## config.mk

```make
export PLATFORM = ihp-sg13g2
export DESIGN_NAME = phase_signal_generator
export DESIGN_NICKNAME = d
export VERILOG_FILES = /design/src/rtl/phase_signal_generator.sv
export SDC_FILE = /design/constraint.sdc
export NUM_CORES = 1
export LEC_CHECK = 0
export BUFFER_PORTS_ARGS = -buffer_cell sg13g2_buf_4
export CAP_MARGIN = 20
export CORE_MARGIN = 24
export CORE_UTILIZATION = 40
export DETAILED_ROUTE_END_ITERATION = 12
export PLACE_DENSITY = 0.61
export REMOVE_ABC_BUFFERS = 1
export SETUP_SLACK_MARGIN = 0.4
export SLEW_MARGIN = 0
export SYNTH_ARGS = -nofsm -noshare
export SYNTH_HDL_FRONTEND = slang
export SYNTH_SLANG_ARGS = --single-unit
```

## constraint.sdc

```tcl
create_clock -name clock -period 8.2 [get_ports clock]
set_input_delay 1.64 -clock clock [delete_from_list [all_inputs] [get_ports clock]]
set_output_delay 1.64 -clock clock [all_outputs]
set_load 0.01 [all_outputs]
```

## src/rtl/phase_signal_generator.sv

```systemverilog
// Phase signal generator: REF/MES square-wave pair with programmable period
// and signed phase offset. New configurations are held in shadow registers
// and take effect only at a period boundary, or on the next cycle while the
// generator is disabled.
module phase_signal_generator #(
    parameter int WIDTH          = 32,
    parameter int DEFAULT_PERIOD = 8
) (
    input  logic             clock,
    input  logic             reset,
    input  logic             enable,
    input  logic [WIDTH-1:0] cfg_period,
    input  logic [WIDTH-1:0] cfg_delay,
    input  logic             cfg_sign,
    input  logic             cfg_load,
    output logic             cfg_busy,
    output logic             cfg_ack,
    output logic             cfg_err,
    output logic             REF,
    output logic             MES
);

    typedef enum logic {
        IDLE = 1'b0,
        PEND = 1'b1
    } cfg_state_t;

    cfg_state_t       state_q;
    cfg_state_t       state_d;

    // Active configuration, drives the waveforms
    logic [WIDTH-1:0] act_period;
    logic [WIDTH-1:0] act_delay;
    logic             act_sign;

    // Shadow configuration, waits for the next period boundary
    logic [WIDTH-1:0] sh_period;
    logic [WIDTH-1:0] sh_delay;
    logic             sh_sign;

    logic [WIDTH-1:0] ph;
    logic [WIDTH-1:0] half;
    logic             load_ok;
    logic             wrap;
    logic             apply;

    // MES is high when the phase shifted by the effective delay falls in the
    // first half of the period. The shift wraps with a compare-and-add rather
    // than a modulo, using one extra bit so P-D and ph+P-d_eff never overflow.
    function automatic logic mes_high(
        input logic [WIDTH-1:0] p,
        input logic [WIDTH-1:0] per,
        input logic [WIDTH-1:0] dly,
        input logic             sgn,
        input logic [WIDTH-1:0] hlf
    );
        logic [WIDTH:0] d_eff;
        logic [WIDTH:0] m;
        if (sgn && (dly != '0))
            d_eff = {1'b0, per} - {1'b0, dly};
        else
            d_eff = {1'b0, dly};
        if ({1'b0, p} >= d_eff)
            m = {1'b0, p} - d_eff;
        else
            m = {1'b0, p} + {1'b0, per} - d_eff;
        return (m < {1'b0, hlf});
    endfunction

    assign half     = act_period >> 1;
    assign load_ok  = cfg_load && (cfg_period >= WIDTH'(4)) && (cfg_delay < cfg_period);
    assign wrap     = (ph == act_period - WIDTH'(1));
    assign apply    = (state_q == PEND) && (!enable || wrap);
    assign cfg_busy = (state_q == PEND);

    // Config state register
    always_ff @(posedge clock or posedge reset) begin
        if (reset)
            state_q <= IDLE;
        else
            state_q <= state_d;
    end

    // Config next state: a new valid load always (re)enters PEND, even when
    // the old shadow is being applied in the same cycle
    always_comb begin
        state_d = state_q;
        case (state_q)
            IDLE: if (load_ok) state_d = PEND;
            PEND: begin
                if (load_ok)
                    state_d = PEND;
                else if (apply)
                    state_d = IDLE;
            end
            default: state_d = IDLE;
        endcase
    end

    // Shadow capture on every accepted load; last load wins
    always_ff @(posedge clock or posedge reset) begin
        if (reset) begin
            sh_period <= WIDTH'(DEFAULT_PERIOD);
            sh_delay  <= '0;
            sh_sign   <= 1'b0;
        end else if (load_ok) begin
            sh_period <= cfg_period;
            sh_delay  <= cfg_delay;
            sh_sign   <= cfg_sign;
        end
    end

    // Active config and phase counter; apply restarts the period at 0
    always_ff @(posedge clock or posedge reset) begin
        if (reset) begin
            act_period <= WIDTH'(DEFAULT_PERIOD);
            act_delay  <= '0;
            act_sign   <= 1'b0;
            ph         <= '0;
        end else if (apply) begin
            act_period <= sh_period;
            act_delay  <= sh_delay;
            act_sign   <= sh_sign;
            ph         <= '0;
        end else if (enable) begin
            ph <= wrap ? '0 : ph + WIDTH'(1);
        end else begin
            ph <= '0;
        end
    end

    // Registered waveforms and status pulses
    always_ff @(posedge clock or posedge reset) begin
        if (reset) begin
            REF     <= 1'b0;
            MES     <= 1'b0;
            cfg_ack <= 1'b0;
            cfg_err <= 1'b0;
        end else begin
            REF     <= enable && (ph < half);
            MES     <= enable && mes_high(ph, act_period, act_delay, act_sign, half);
            cfg_ack <= apply;
            cfg_err <= cfg_load && !load_ok;
        end
    end

endmodule

```

**Word-level counts from Yosys, hierarchy flattened**

Index checks and enable logic that the tools add are counted.

- Logic and storage cells: 45
- Register bits after elaboration: 167
- Bits of input ports: 69

- Bitwise gates (word level): 1
- Equal/unequal tests: 1
- Add/sub/neg operators: 6
- Reductions and logical operators: 11
- Multiplexer cells: 9
- $lt $le $gt $ge: 5

Operators with widths:

| cell | number |
|---|---|
| two-way mux 32 bit | 3 |
| two-way mux 33 bit | 2 |
| adder 32 x 32 -> 33 bit | 1 |
| greater-or-equal comparator 32 x 33 -> 1 bit | 1 |
| < comparator 33 x 31 -> 1 bit | 1 |
| subtractor 32 x 32 -> 33 bit | 1 |
| subtractor 32 x 33 -> 33 bit | 1 |
| subtractor 33 bit | 1 |
| adder 32 x 1 -> 32 bit (second input constant) | 1 |
| == test 32 bit | 1 |
| greater-or-equal comparator 32 x 3 -> 1 bit (second input constant) | 1 |
| < comparator 32 x 31 -> 1 bit | 1 |
| < comparator 32 bit | 1 |
| nonzero test 32 bit | 1 |
| subtractor 32 x 1 -> 32 bit (second input constant) | 1 |
| logical AND 1 bit | 7 |
| two-way mux 1 bit | 3 |
| logical NOT 1 bit | 2 |
| case mux 1 bit (2 select lines) | 1 |
| logical OR 1 bit | 1 |
| NOT 1 bit | 1 |

**Longest topological paths before layout**

Gate-level depths: netlist of the first run.

- Depth in word-level cells: 7
- Depth in mapped cells: 40

**Least setup slack after synthesis of the first run**

OpenSTA, ideal clock, no wires.

- Kind: input port to flip-flop
- From: input cfg_period[0]
- To: register sh_delay[21]
- Stages: 29
- Data required time: 8082 ps
- Data arrival time: 4286 ps
- Buffers on the path: 3
- Library setup time: 118 ps
- Path slack: 3796 ps
- Cell sequence: nor2b_1 a221oi_1 nor3_1 o21ai_1 a21oi_1 o21ai_1 nand3_1 o21ai_1 a21o_1 o21ai_1 o21ai_1 nand2_1 a221oi_1 a21oi_1 nor2_1 nor2_1 a21oi_1 o21ai_1 o21ai_1 a22oi_1 o21ai_1 a22oi_1 o21ai_1 nand4_1 and4_1 buf_1 buf_1 buf_1 mux2_1

- Longest elaborated chain between the ends: 3
- Elaborated cells on any way between the ends: 4
- Those cells by class: order compare (2); reduce/logical (2)

RTL lines:

| element | line | text |
|---|---|---|
| start, declared | 12 | `input logic [WIDTH-1:0] cfg_period,` |
| greater-or-equal comparator 32 x 3 -> 1 bit | 71 | `assign load_ok = cfg_load && (cfg_period >= WIDTH'(4)) && (cfg_delay < cfg_period);` |
| logical AND 1 bit | 71 |  |
| logical AND 1 bit (*) | 71 |  |
| end signal, assigned | 108 | `sh_delay <= cfg_delay;` |
| end, declared | 38 | `logic [WIDTH-1:0] sh_delay;` |

Every way passes the cells marked *; elsewhere a longest branch is shown, timed or not.
A chain may end at the register's enable or synchronous reset.

**Worst setup path after layout of the first run**

- From: register act_delay[0]
- To: register MES

- Longest elaborated chain between the ends: 7
- Elaborated cells on any way between the ends: 10
- Those cells by class: add/sub (3); order compare (2); mux (2); reduce/logical (3)

RTL lines:

| element | line | text |
|---|---|---|
| start, declared | 33 | `logic [WIDTH-1:0] act_delay;` |
| start signal, assigned | 122 | `act_delay <= sh_delay;` |
| parallel branches: the longest is 2 deep, another holds subtractor 32 x 32 -> 33 bit | - |  |
| two-way mux 33 bit (*) | 59 | `if (sgn && (dly != '0))` |
| subtractor 33 bit (tied with other cells) | 66 | `m = {1'b0, p} + {1'b0, per} - d_eff;` |
| two-way mux 33 bit (*) | 63 | `if ({1'b0, p} >= d_eff)` |
| < comparator 33 x 31 -> 1 bit (*) | 67 | `return (m < {1'b0, hlf});` |
| logical AND 1 bit (*) | 141 | `MES <= enable && mes_high(ph, act_period, act_delay, act_sign, half);` |
| end signal, assigned | 141 |  |
| end, declared | 20 | `output logic MES` |

Mark *: on every way between the ends.

==> impl_metrics.csv, run 1 <==
group,metric,value,unit
status,status,"complete, but fails checks",
status,violations,"fanout limit",
cts,post-cts-setup-buffers,0,
worst_setup_path,cp_num_buf_inv,4,
timing,worstMarginPinSlew,0.528,ns
routing,drt_first_iter_violations,1476,
pwr,peakVddDrop,8.62,mV
cells_and_area,fillers,5544,
yosys,synth_xor_area_frac,0.113,
routing,viasPerCell,6.94,
worst_setup_path,cp_slowest_stage_delay,0.45,ns
timing,slew_violations,0,
timing,final.setup_skew,0.0486,ns
cts,cts.repair.resized,0,
cells_and_area,diodes,0,
worst_setup_path,crit_top_cell,"a221oi_1",
routing,firstDrtPassIters,5,
placed_design,dp_hpwl,70100,µm
worst_setup_path,cp-start-kind,"flop",
pwr,leakage,3360,nW
routing,wl_per_cell,30.1,µm
cts,cts_tree,"done",
cts,cts_hold_buf,0,
grt,grt_antenna_before_repair,0,
placed_design,dp_cells,2725,
floorplan,boundaryPins,74,
cells_and_area,area_growth,4.13,%
floorplan,die_y,346,µm
hold_path,min_path_type,"reg2reg",
timing,slew_headroom,0.789,
worst_setup_path,slowest_stage,"xnor2_1",
grt,grt_max_degree,17,
pwr,cellPowerDensity,203,nW/µm²
timing,final-hold-violation-count,0,
worst_setup_path,required,8.34,ns
cts,clk_path_buf_depth,3,
worst_setup_path,cp_top_family,"compound AO/OA/AOI/OAI gates",
yosys,yosysWarnings,1,
floorplan,die_area,120000,µm²
timing,finalSetupViolCount,0,
yosys,synth_top_area_share,0.230,
timing,tns,0,ns
grt,grt_pass1_wl,129000,µm
timing,clock.fmax,0.155,GHz
yosys,yosysSeqAreaShare,0.230,
yosys,ys_top_cells_by_area,"dfrbpq_1 (23%), mux2_1 (9.0%), xnor2_1 (8.7%), o21ai_1 (5.8%), nor2_1 (4.8%)",
grt,overflow,0,
yosys,ys_ff_latch,167,
floorplan,die_w,346,µm
yosys,synth_comb_area_leader,"simple AND/OR/NAND/NOR gates",
routing,drt-total-wl,83800,µm
cts,clock-sinks,167,
cells_and_area,layout-drive-gt1-share,0.0601,
floorplan,rows,78,
routing,antenna_left,0,
timing,drv_fanout,1,
worst_setup_path,crit_type,"reg2reg",
worst_setup_path,critPathMaxFanout,8,
yosys,synth.distinct_cells,38,
yosys,synth_cells,2778,
cts,numCtsBuffers,49,
timing,hold-worst-slack,0.302,ns
timing,fin_crit,6.46,ns
cts,cts_root_buffer,"buf_16",
worst_setup_path,crit_path_end_kind,"flop",
yosys,yosys.area_share.simple,0.279,
job,maxCapViolCount,0,
grt,grt_util_all_layers,0.0888,
yosys,syn_area,35600,µm²
yosys,synth.area.mux_share,0.0897,
cts,insertion_delay,0.33,ns
cts,clkTransAtPathRegs,0.02,ns
cells_and_area,postLayoutCoreUtil,0.422,
grt,grt_pass1_vias,18800,
yosys,syn_area_per_cell,12.8,µm²
placed_design,port_buffers,73,
yosys,synth_compound_area_frac,0.176,
yosys,synthFlopType,"dfrbpq_1",
worst_setup_path,arrival,6.60,ns
routing,vias,19300,
cells_and_area,finalNonFillerCells,2781,
cells_and_area,fin_area,37100,µm²
timing,timing.final.crit_share,0.788,
timing,rsz0062_at_grt,"false",
floorplan,core,87900,µm²
yosys,yosysTopAreaCell,"dfrbpq_1",
routing,drc_errors,0,
floorplan,tap_cells,0,
cts,cts_max_level,5,
cells_and_area,final_nets,2845,
placed_design,place_congestion,0.502,
placed_design,place_area,34800,µm²
floorplan,start_util,0.405,
==> through the flow <==
| stage | total power, mW | worst slack [ns] |
|---|---|---|
| 6_report | 7.53 | 1.74 |
| 2_1_floorplan | 5.11 | 1.19 |
| 4_1_cts | 7.45 | 1.81 |
| 3_5_place_dp | 6.23 | 1.84 |
| 3_3_place_gp | 6.11 | 2.00 |
| 5_1_grt | 8.06 | 1.00 |
==> logic make-up after synthesis <==
| kind of cell | after synthesis |
|---|---|
| compound gates | 606 |
| flops | 167 |
| buf+inv | 451 |
| mux | 176 |
| simple gates | 1100 |
| xor+xnor | 278 |
==> final cells by class <==
cell class	instances	area, µm²	area share
repair buffers	281	2570	0.0693
clock inverters	7	38.1	0.00103
multi-input cells	2160	23400	0.632
inverters	117	646	0.0174
flip-flops and latches	167	8180	0.221
clock buffers	49	2220	0.0599
==> registers in the layout, indices dropped and copies added, names as in the netlist, 32 cells and up <==
| name | cells |
|---|---|
| act_delay | 32 |
| act_period | 32 |
| sh_period | 32 |
| ph | 32 |
| sh_delay | 32 |
==> worst reg2reg max path: cells and delay by family, from the launching register on <==
kind	cells	stage delay [ns]
buffers and inverters	4	0.90
XOR/XNOR	3	0.88
flip-flops	1	0.19
AO/OA/AOI/OAI	11	2.20
multiplexers	1	0.19
AND/OR/NAND/NOR	11	1.89
==> synthesized netlist by cell type, types with 68 or more instances <==
cell type	instances
dfrbpq_1	167
nor2_1	238
buf_2	68
nand2_1	205
nor3_1	81
nand2b_1	84
nor2b_1	71
inv_1	112
a21oi_1	184
mux2_1	176
a221oi_1	73
nand3_1	106
xnor2_1	214
buf_1	188
o21ai_1	226
==> metal layers <==
metal / wire [µm] / GRT usage / part of all wire
Metal2: 39000 / 0.202 / 0.47
Metal3: 40800 / 0.156 / 0.49
Metal4: 4000 / 0.00213 / 0.048
Metal5: 29 / 0 / 0.00035
==> final timing paths <==
kind	startpoint	end	slack (ns)	cells past startpoint
max in group asynchronous	reset	ph[31]	4.82	9
hold reg to reg	sh_delay[20]	act_delay[20]	0.30	1
min in group asynchronous	reset	sh_period[9]	1.64	2
setup / recovery	act_delay[0]	MES	1.74	30
hold / removal	sh_delay[20]	act_delay[20]	0.30	1
setup reg to reg	act_delay[0]	MES	1.74	30
==> layout by cell type, fill, tap and decap left out, drive strengths merged, types with 15 or more instances in the layout <==
cell type  synthesis  routed
a221oi            73      73
nor2b             75      75
and3              22      22
a21o              67      67
xor2              64      64
nor2             243     243
o21ai            226     226
dfrbpq           167     167
nand2            208     208
nand4             59      59
nor4              61      61
xnor2            214     214
inv              117     124
nor3              87      87
a22oi             50      50
nand2b            85      85
nand3            106     106
and4              15      15
a21oi            190     190
buf              334     330
or2               49      49
mux2             176     176
and2              55      55
or3               16      16
==> power by group <==
group	switching (mW)	total, mW	internal (mW)
clock	0.325	1.20	0.868
sequential	0.157	1.50	1.34
combinational	2.87	4.84	1.97
total	3.35	7.53	4.18
Power figures use the tool's default switching activity.
==> run 2: changes to the inputs <==
Settings changed: PLACE_DENSITY 0.61 to 0.63.
Clock period 8.2 ns to 5.8 ns, I/O delays scaled along.
==> run 2 against run 1 <==
The run still ends with fanout limit unresolved. Non-clock buffer count up 100. Sequential share of layout area down 0.51 points. Critical path type unchanged. Largest cell class unchanged. Sequential power up 41%. Die area unchanged. Cell count up 3.6%. Maximum frequency up 22%. Worst hold slack better by 0.0071 ns. Critical endpoint unchanged.
==> impl_metrics.csv, run 2 (same netlist as run 1, synthesis figures left out) <==
group,metric,value,unit
floorplan,start_util,0.405,
worst_setup_path,crit-reg2reg-launch,"act_delay[8]",
hold_path,holdPathEnd,"act_delay[20]",
routing,viasPerCell,6.90,
timing,final.setup_skew,0.0373,ns
pwr,power,10.9,mW
cells_and_area,fin_area,38000,µm²
routing,drt_first_iter_violations,1285,
cells_and_area,final_nets,2945,
cts,clock-sinks,167,
grt,grt_util_all_layers,0.0897,
timing,fin_crit,5.31,ns
pwr,leakage,3320,nW
floorplan,core,87900,µm²
cts,clkTransAtPathRegs,0.02,ns
worst_setup_path,r2r_cells,35,
placed_design,place_ws,-0.0186,ns
placed_design,dp_cells,2762,
timing,drv_fanout,1,
hold_path,holdPathStages,1,
routing,firstDrtPassIters,5,
status,status,"complete, but fails checks",
hold_path,hold_start,"sh_delay[20]",
grt,grt_antenna_before_repair,0,
timing,slew_violations,0,
floorplan,die_w,346,µm
routing,vias,19900,
floorplan,die_area,120000,µm²
worst_setup_path,crit_type,"reg2reg",
timing,hold-worst-slack,0.309,ns
grt,overflow,0,
cells_and_area,layout-drive-gt1-share,0.0816,
floorplan,die_y,346,µm
cells_and_area,layout_common_cells,"buf_1 (266), nor2_1 (236), o21ai_1 (226), xnor2_1 (214), nand2_1 (204)",
timing,tns,0,ns
pwr,peakVddDrop,20.0,mV
grt,grt_max_degree,17,
timing,final-hold-violation-count,0,
cts,cts_tree,"done",
placed_design,port_buffers,73,
cts,insertion_delay,0.32,ns
worst_setup_path,cp-start-kind,"flop",
timing,worstMarginPinSlew,0.454,ns
floorplan,tap_cells,0,
worst_setup_path,reg2reg_to,"MES",
cts,cts_root_buffer,"buf_16",
placed_design,dp_hpwl,70700,µm
worst_setup_path,required,5.98,ns
routing,antenna_left,0,
cts,cts_hold_buf,0,
routing,drt-total-wl,85100,µm
timing,setup_ws,0.494,ns
floorplan,rows,78,
timing,clock.fmax,0.188,GHz
worst_setup_path,reg2reg_slack,0.49,ns
worst_setup_path,crit_path_end_kind,"flop",
timing,rsz0062_at_grt,"true",
routing,drc_errors,0,
placed_design,place_area,35100,µm²
cts,clk_path_buf_depth,3,
timing,finalSetupViolCount,0,
floorplan,boundaryPins,74,
placed_design,place_congestion,0.505,
worst_setup_path,crit_top_cell,"a221oi_1",
timing,slew_headroom,0.819,
status,violations,"fanout limit",
pwr,cellPowerDensity,288,nW/µm²
worst_setup_path,slowest_stage,"nand4_1",
grt,grt_pass1_vias,19200,
grt,grt_pass1_wl,131000,µm
cells_and_area,postLayoutCoreUtil,0.433,
cells_and_area,final_common_cell,"buf_1",
job,maxCapViolCount,0,
worst_setup_path,cp_slowest_stage_delay,0.36,ns
cts,cts_max_level,5,
routing,wl_per_cell,29.5,µm
worst_setup_path,arrival,5.49,ns
hold_path,min_path_type,"reg2reg",
cells_and_area,finalNonFillerCells,2881,
cts,numCtsBuffers,49,
timing,timing.final.crit_share,0.915,
cells_and_area,area_growth,6.83,%
cells_and_area,diodes,0,
worst_setup_path,critPathMaxFanout,8,
[run 2: routing by layer]
metal | global-route usage | vias up | wire length, µm
Metal3 | 0.149 | 802 | 38900
Metal4 | 0.00437 | 12 | 4950
Metal5 | 0.000169 | - | 150
Metal1 | - | 9831 | -
Metal2 | 0.212 | 9227 | 41100
[run 2: critical path, delay by kind of cell, from the launching register on]
kind                   cells  cell delay (ns)
AND/OR/NAND/NOR           10             1.57
multiplexers               2             0.32
buffers and inverters      9             1.15
flip-flops                 1             0.22
AO/OA/AOI/OAI             14             1.97
[run 2: power breakdown]
group          total, mW  internal (mW)  switching (mW)
sequential          2.12           1.90           0.214
combinational       7.13           2.99            4.15
clock               1.69           1.23           0.461
total               10.9           6.11            4.82
[run 2: worst max path at each step]
stage	start	end	slack, ns	cells past startpoint
global route	act_delay[24]	MES	0.07	36
global placement	act_delay[23]	MES	0.16	31
CTS	act_delay[24]	MES	0.37	35
detailed placement	act_delay[23]	MES	-0.02	32
finish	act_delay[8]	MES	0.49	35
floorplan	act_delay[12]	MES	-1.21	26
[run 2: area by class of cell]
cell class	instances	area, µm²
clock inverters	7	38.1
fillers	5457	49800
inverters	117	646
clock buffers	49	2220
repair buffers	381	3420
multi-input cells	2160	23500
flip-flops and latches	167	8200
[run 2: timing repair]
item,CTS,global route
setup buffers,21,42
resized for setup,17,26
pin swaps,20,38
setup endpoints to repair,7,78
==> run 3: changes to the inputs <==
Settings changed: ABC_AREA from default to 1, PLACE_DENSITY 0.63 to 0.64.
==> run 3 against run 2 <==
The flow still finishes with violations (fanout limit). Register-to-register slack got worse by 0.12 ns. Core utilization rose by 0.94 points. Synthesized area shrank 20%. Largest cell class unchanged.
==> impl_metrics.csv, run 3 <==
group,metric,value,unit
routing,firstDrtPassIters,4,
cells_and_area,layout-drive-gt1-share,0.152,
worst_setup_path,slowest_stage,"dfrbpq_2",
status,violations,"fanout limit",
yosys,synth.distinct_cells,37,
yosys,synth_cells,2279,
timing,worstMarginPinSlew,0.462,ns
worst_setup_path,cp_slowest_stage_delay,0.21,ns
yosys,ys_ff_latch,167,
timing,tns,0,ns
worst_setup_path,arrival,5.68,ns
cts,cts_root_buffer,"buf_8",
placed_design,port_buffers,73,
yosys,syn_area_per_cell,12.4,µm²
pwr,swShare,0.390,
cells_and_area,finalNonFillerCells,2540,
floorplan,start_util,0.408,
worst_setup_path,required,6.05,ns
pwr,p_seq_frac,0.299,
floorplan,die_area,98700,µm²
pwr,intPower,4.12,mW
hold_path,hold_start,"sh_delay[7]",
routing,drt_first_iter_violations,829,
cts,numCtsBuffers,49,
placed_design,place_area,27700,µm²
cells_and_area,fillers,4334,
cts,clkTransAtPathRegs,0.03,ns
yosys,synth_top_area_share,0.289,
worst_setup_path,cp_top_family,"buffers and inverters",
job,maxCapViolCount,0,
timing,timing.final.crit_share,0.935,
status,status,"complete, but fails checks",
cts,clk_path_buf_depth,3,
grt,grt_pass1_wl,91900,µm
worst_setup_path,crit_type,"reg2reg",
floorplan,die_y,314,µm
yosys,synth_comb_area_leader,"simple AND/OR/NAND/NOR gates",
timing,drv_fanout,1,
cells_and_area,fin_area,30700,µm²
routing,drt-total-wl,61200,µm
pwr,switchingPower,2.63,mW
grt,grt_antenna_before_repair,0,
timing,fin_crit,5.42,ns
routing,drc_errors,0,
yosys,yosysTopAreaCell,"dfrbpq_1",
pwr,comb_power_share,0.518,
yosys,yosysWarnings,1,
floorplan,boundaryPins,74,
yosys,synth.area.mux_share,0.0135,
floorplan,core,69400,µm²
floorplan,rows,69,
yosys,syn_area,28300,µm²
placed_design,dp_hpwl,47100,µm
timing,rsz0062_at_grt,"true",
worst_setup_path,crit_top_cell,"buf_1",
yosys,yosys.area_share.simple,0.338,
cts,clock-sinks,167,
worst_setup_path,crit-reg2reg-launch,"act_delay[14]",
yosys,synth_xor_area_frac,0.0835,
routing,wl_metal4,3510,µm
floorplan,die_w,314,µm
grt,grt_pass1_vias,14500,
routing,antenna_left,0,
grt,overflow,0,
yosys,synth.most_common_cell,"nand2_1",
pwr,power_frac_clock,0.183,
routing,route.metal3.wl,25900,µm
routing,top_layer,"Metal5",
cts,cts_max_level,5,
timing,slew_headroom,0.816,
timing,final-hold-violation-count,0,
yosys,yosysSeqAreaShare,0.289,
cts,insertion_delay,0.39,ns
pwr,cellPowerDensity,220,nW/µm²
cells_and_area,layout_common_cells,"nand2_1 (418), buf_1 (241), nor2_1 (231), inv_1 (208), o21ai_1 (184)",
worst_setup_path,critPathLaunch,"act_delay[14]",
yosys,synthFlopType,"dfrbpq_1",
placed_design,place_congestion,0.514,
yosys,ys_top_cells_by_area,"dfrbpq_1 (29%), nand2_1 (11%), xnor2_1 (7.7%), nor2_1 (6.1%), o21ai_1 (5.9%)",
cells_and_area,final_common_cell,"nand2_1",
floorplan,tap_cells,0,
cells_and_area,final_nets,2604,
timing,clock.fmax,0.184,GHz
timing,hold-worst-slack,0.280,ns
yosys,synth_compound_area_frac,0.131,
cts,cts_tree,"done",
timing,final.setup_skew,0.0114,ns
timing,finalSetupViolCount,0,
timing,slew_violations,0,
routing,vias,15300,
placed_design,dp_cells,2316,
routing,viasPerCell,6.02,
routing,metal2Wirelength,31800,µm
pwr,leakage,2580,nW
routing,wl_per_cell,24.1,µm
worst_setup_path,crit_path_end_kind,"flop",
worst_setup_path,cp-start-kind,"flop",
yosys,synth_commonest_cells,"nand2_1 (428), nor2_1 (237), inv_1 (203), o21ai_1 (184), dfrbpq_1 (167)",
cells_and_area,area_growth,8.31,%
cells_and_area,diodes,0,
hold_path,min_path_type,"reg2reg",
worst_setup_path,cp_num_buf_inv,41,
pwr,peakVddDrop,11.7,mV
worst_setup_path,critPathMaxFanout,5,
grt,grt_max_degree,17,
grt,grt_util_all_layers,0.0777,
[run 3: cell types whose count changed after synthesis, sizes merged, moves of 46 or more]
cell	previous run	this run
a21oi	190	121
and2	55	9
a221oi	73	10
inv	117	260
a21o	67	12
xnor2	214	150
nor4	61	10
mux2	176	21
xor2	64	13
nand2	208	501
buf	334	137
[run 3: area by class of cell]
| cell class | count | area, µm² | area share |
|---|---|---|---|
| sequential | 167 | 8220 | 0.268 |
| clock inverter | 7 | 38.1 | 0.00124 |
| clock buffer | 49 | 1500 | 0.0490 |
| timing repair buffer | 343 | 3190 | 0.104 |
| inverter | 260 | 1620 | 0.0527 |
| multi-input combinational | 1714 | 16100 | 0.525 |
[run 3: power groups by stage]
| stage | logic, mW | registers [mW] | clock network [mW] |
|---|---|---|---|
| after floorplan | 2.63 | 1.99 | 0 |
| after global placement | 3.17 | 2.03 | 0 |
| after detailed placement | 3.23 | 2.03 | 0 |
| after CTS | 3.26 | 2.02 | 1.25 |
| after global routing | 3.89 | 2.04 | 1.30 |
| final | 3.50 | 2.02 | 1.23 |
[run 3: tightest hold or removal path, delay by kind of cell (launching register included)]
family	cells	cell delay [ns]
compound gates	1	0.04
simple gates	1	0.04
flops	1	0.17
[run 3: path summary, 6_finish.rpt]
| path | to | slack, ns | cells past startpoint |
|---|---|---|---|
| min in group asynchronous | sh_period[30] | 1.13 | 2 |
| hold / removal | act_delay[7] | 0.28 | 2 |
| max in group asynchronous | act_period[17] | 3.48 | 7 |
| setup reg to reg | MES | 0.38 | 70 |
| setup / recovery | MES | 0.38 | 70 |
| hold reg to reg | act_delay[7] | 0.28 | 2 |
[run 3: cells by family (layout without fill, tap and decap cells)]
kind of cell / after synthesis / in the layout
simple gates: 1148 / 1148
buf+inv: 398 / 659
compound gates: 382 / 382
flops: 167 / 167
xor+xnor: 163 / 163
mux: 21 / 21
[run 3: per-layer routing]
| metal | GRT usage | vias up |
|---|---|---|
| Metal2 | 0.194 | 6909 |
| Metal3 | 0.123 | 474 |
| Metal4 | 0.000906 | 9 |
| Metal5 | 0 | - |
| Metal1 | - | 7909 |
[run 3: timing repair]
item                       in CTS  in global routing
gates cloned                    0                  0
setup endpoints to repair      48                100
hold buffers                    0                  0
gates resized for setup         1                 73
pin swaps                       2                 26
setup buffers                   5                163
[run 3: stage by stage]
stage / utilization / setup slack (ns) / total power, mW
after floorplan: - / 0.509 / 4.63
after global placement: 0.399 / 0.422 / 5.20
after detailed placement: 0.399 / 0.309 / 5.26
after CTS: 0.422 / 0.339 / 6.52
after global routing: 0.442 / -0.0123 / 7.23
final: 0.442 / 0.377 / 6.75
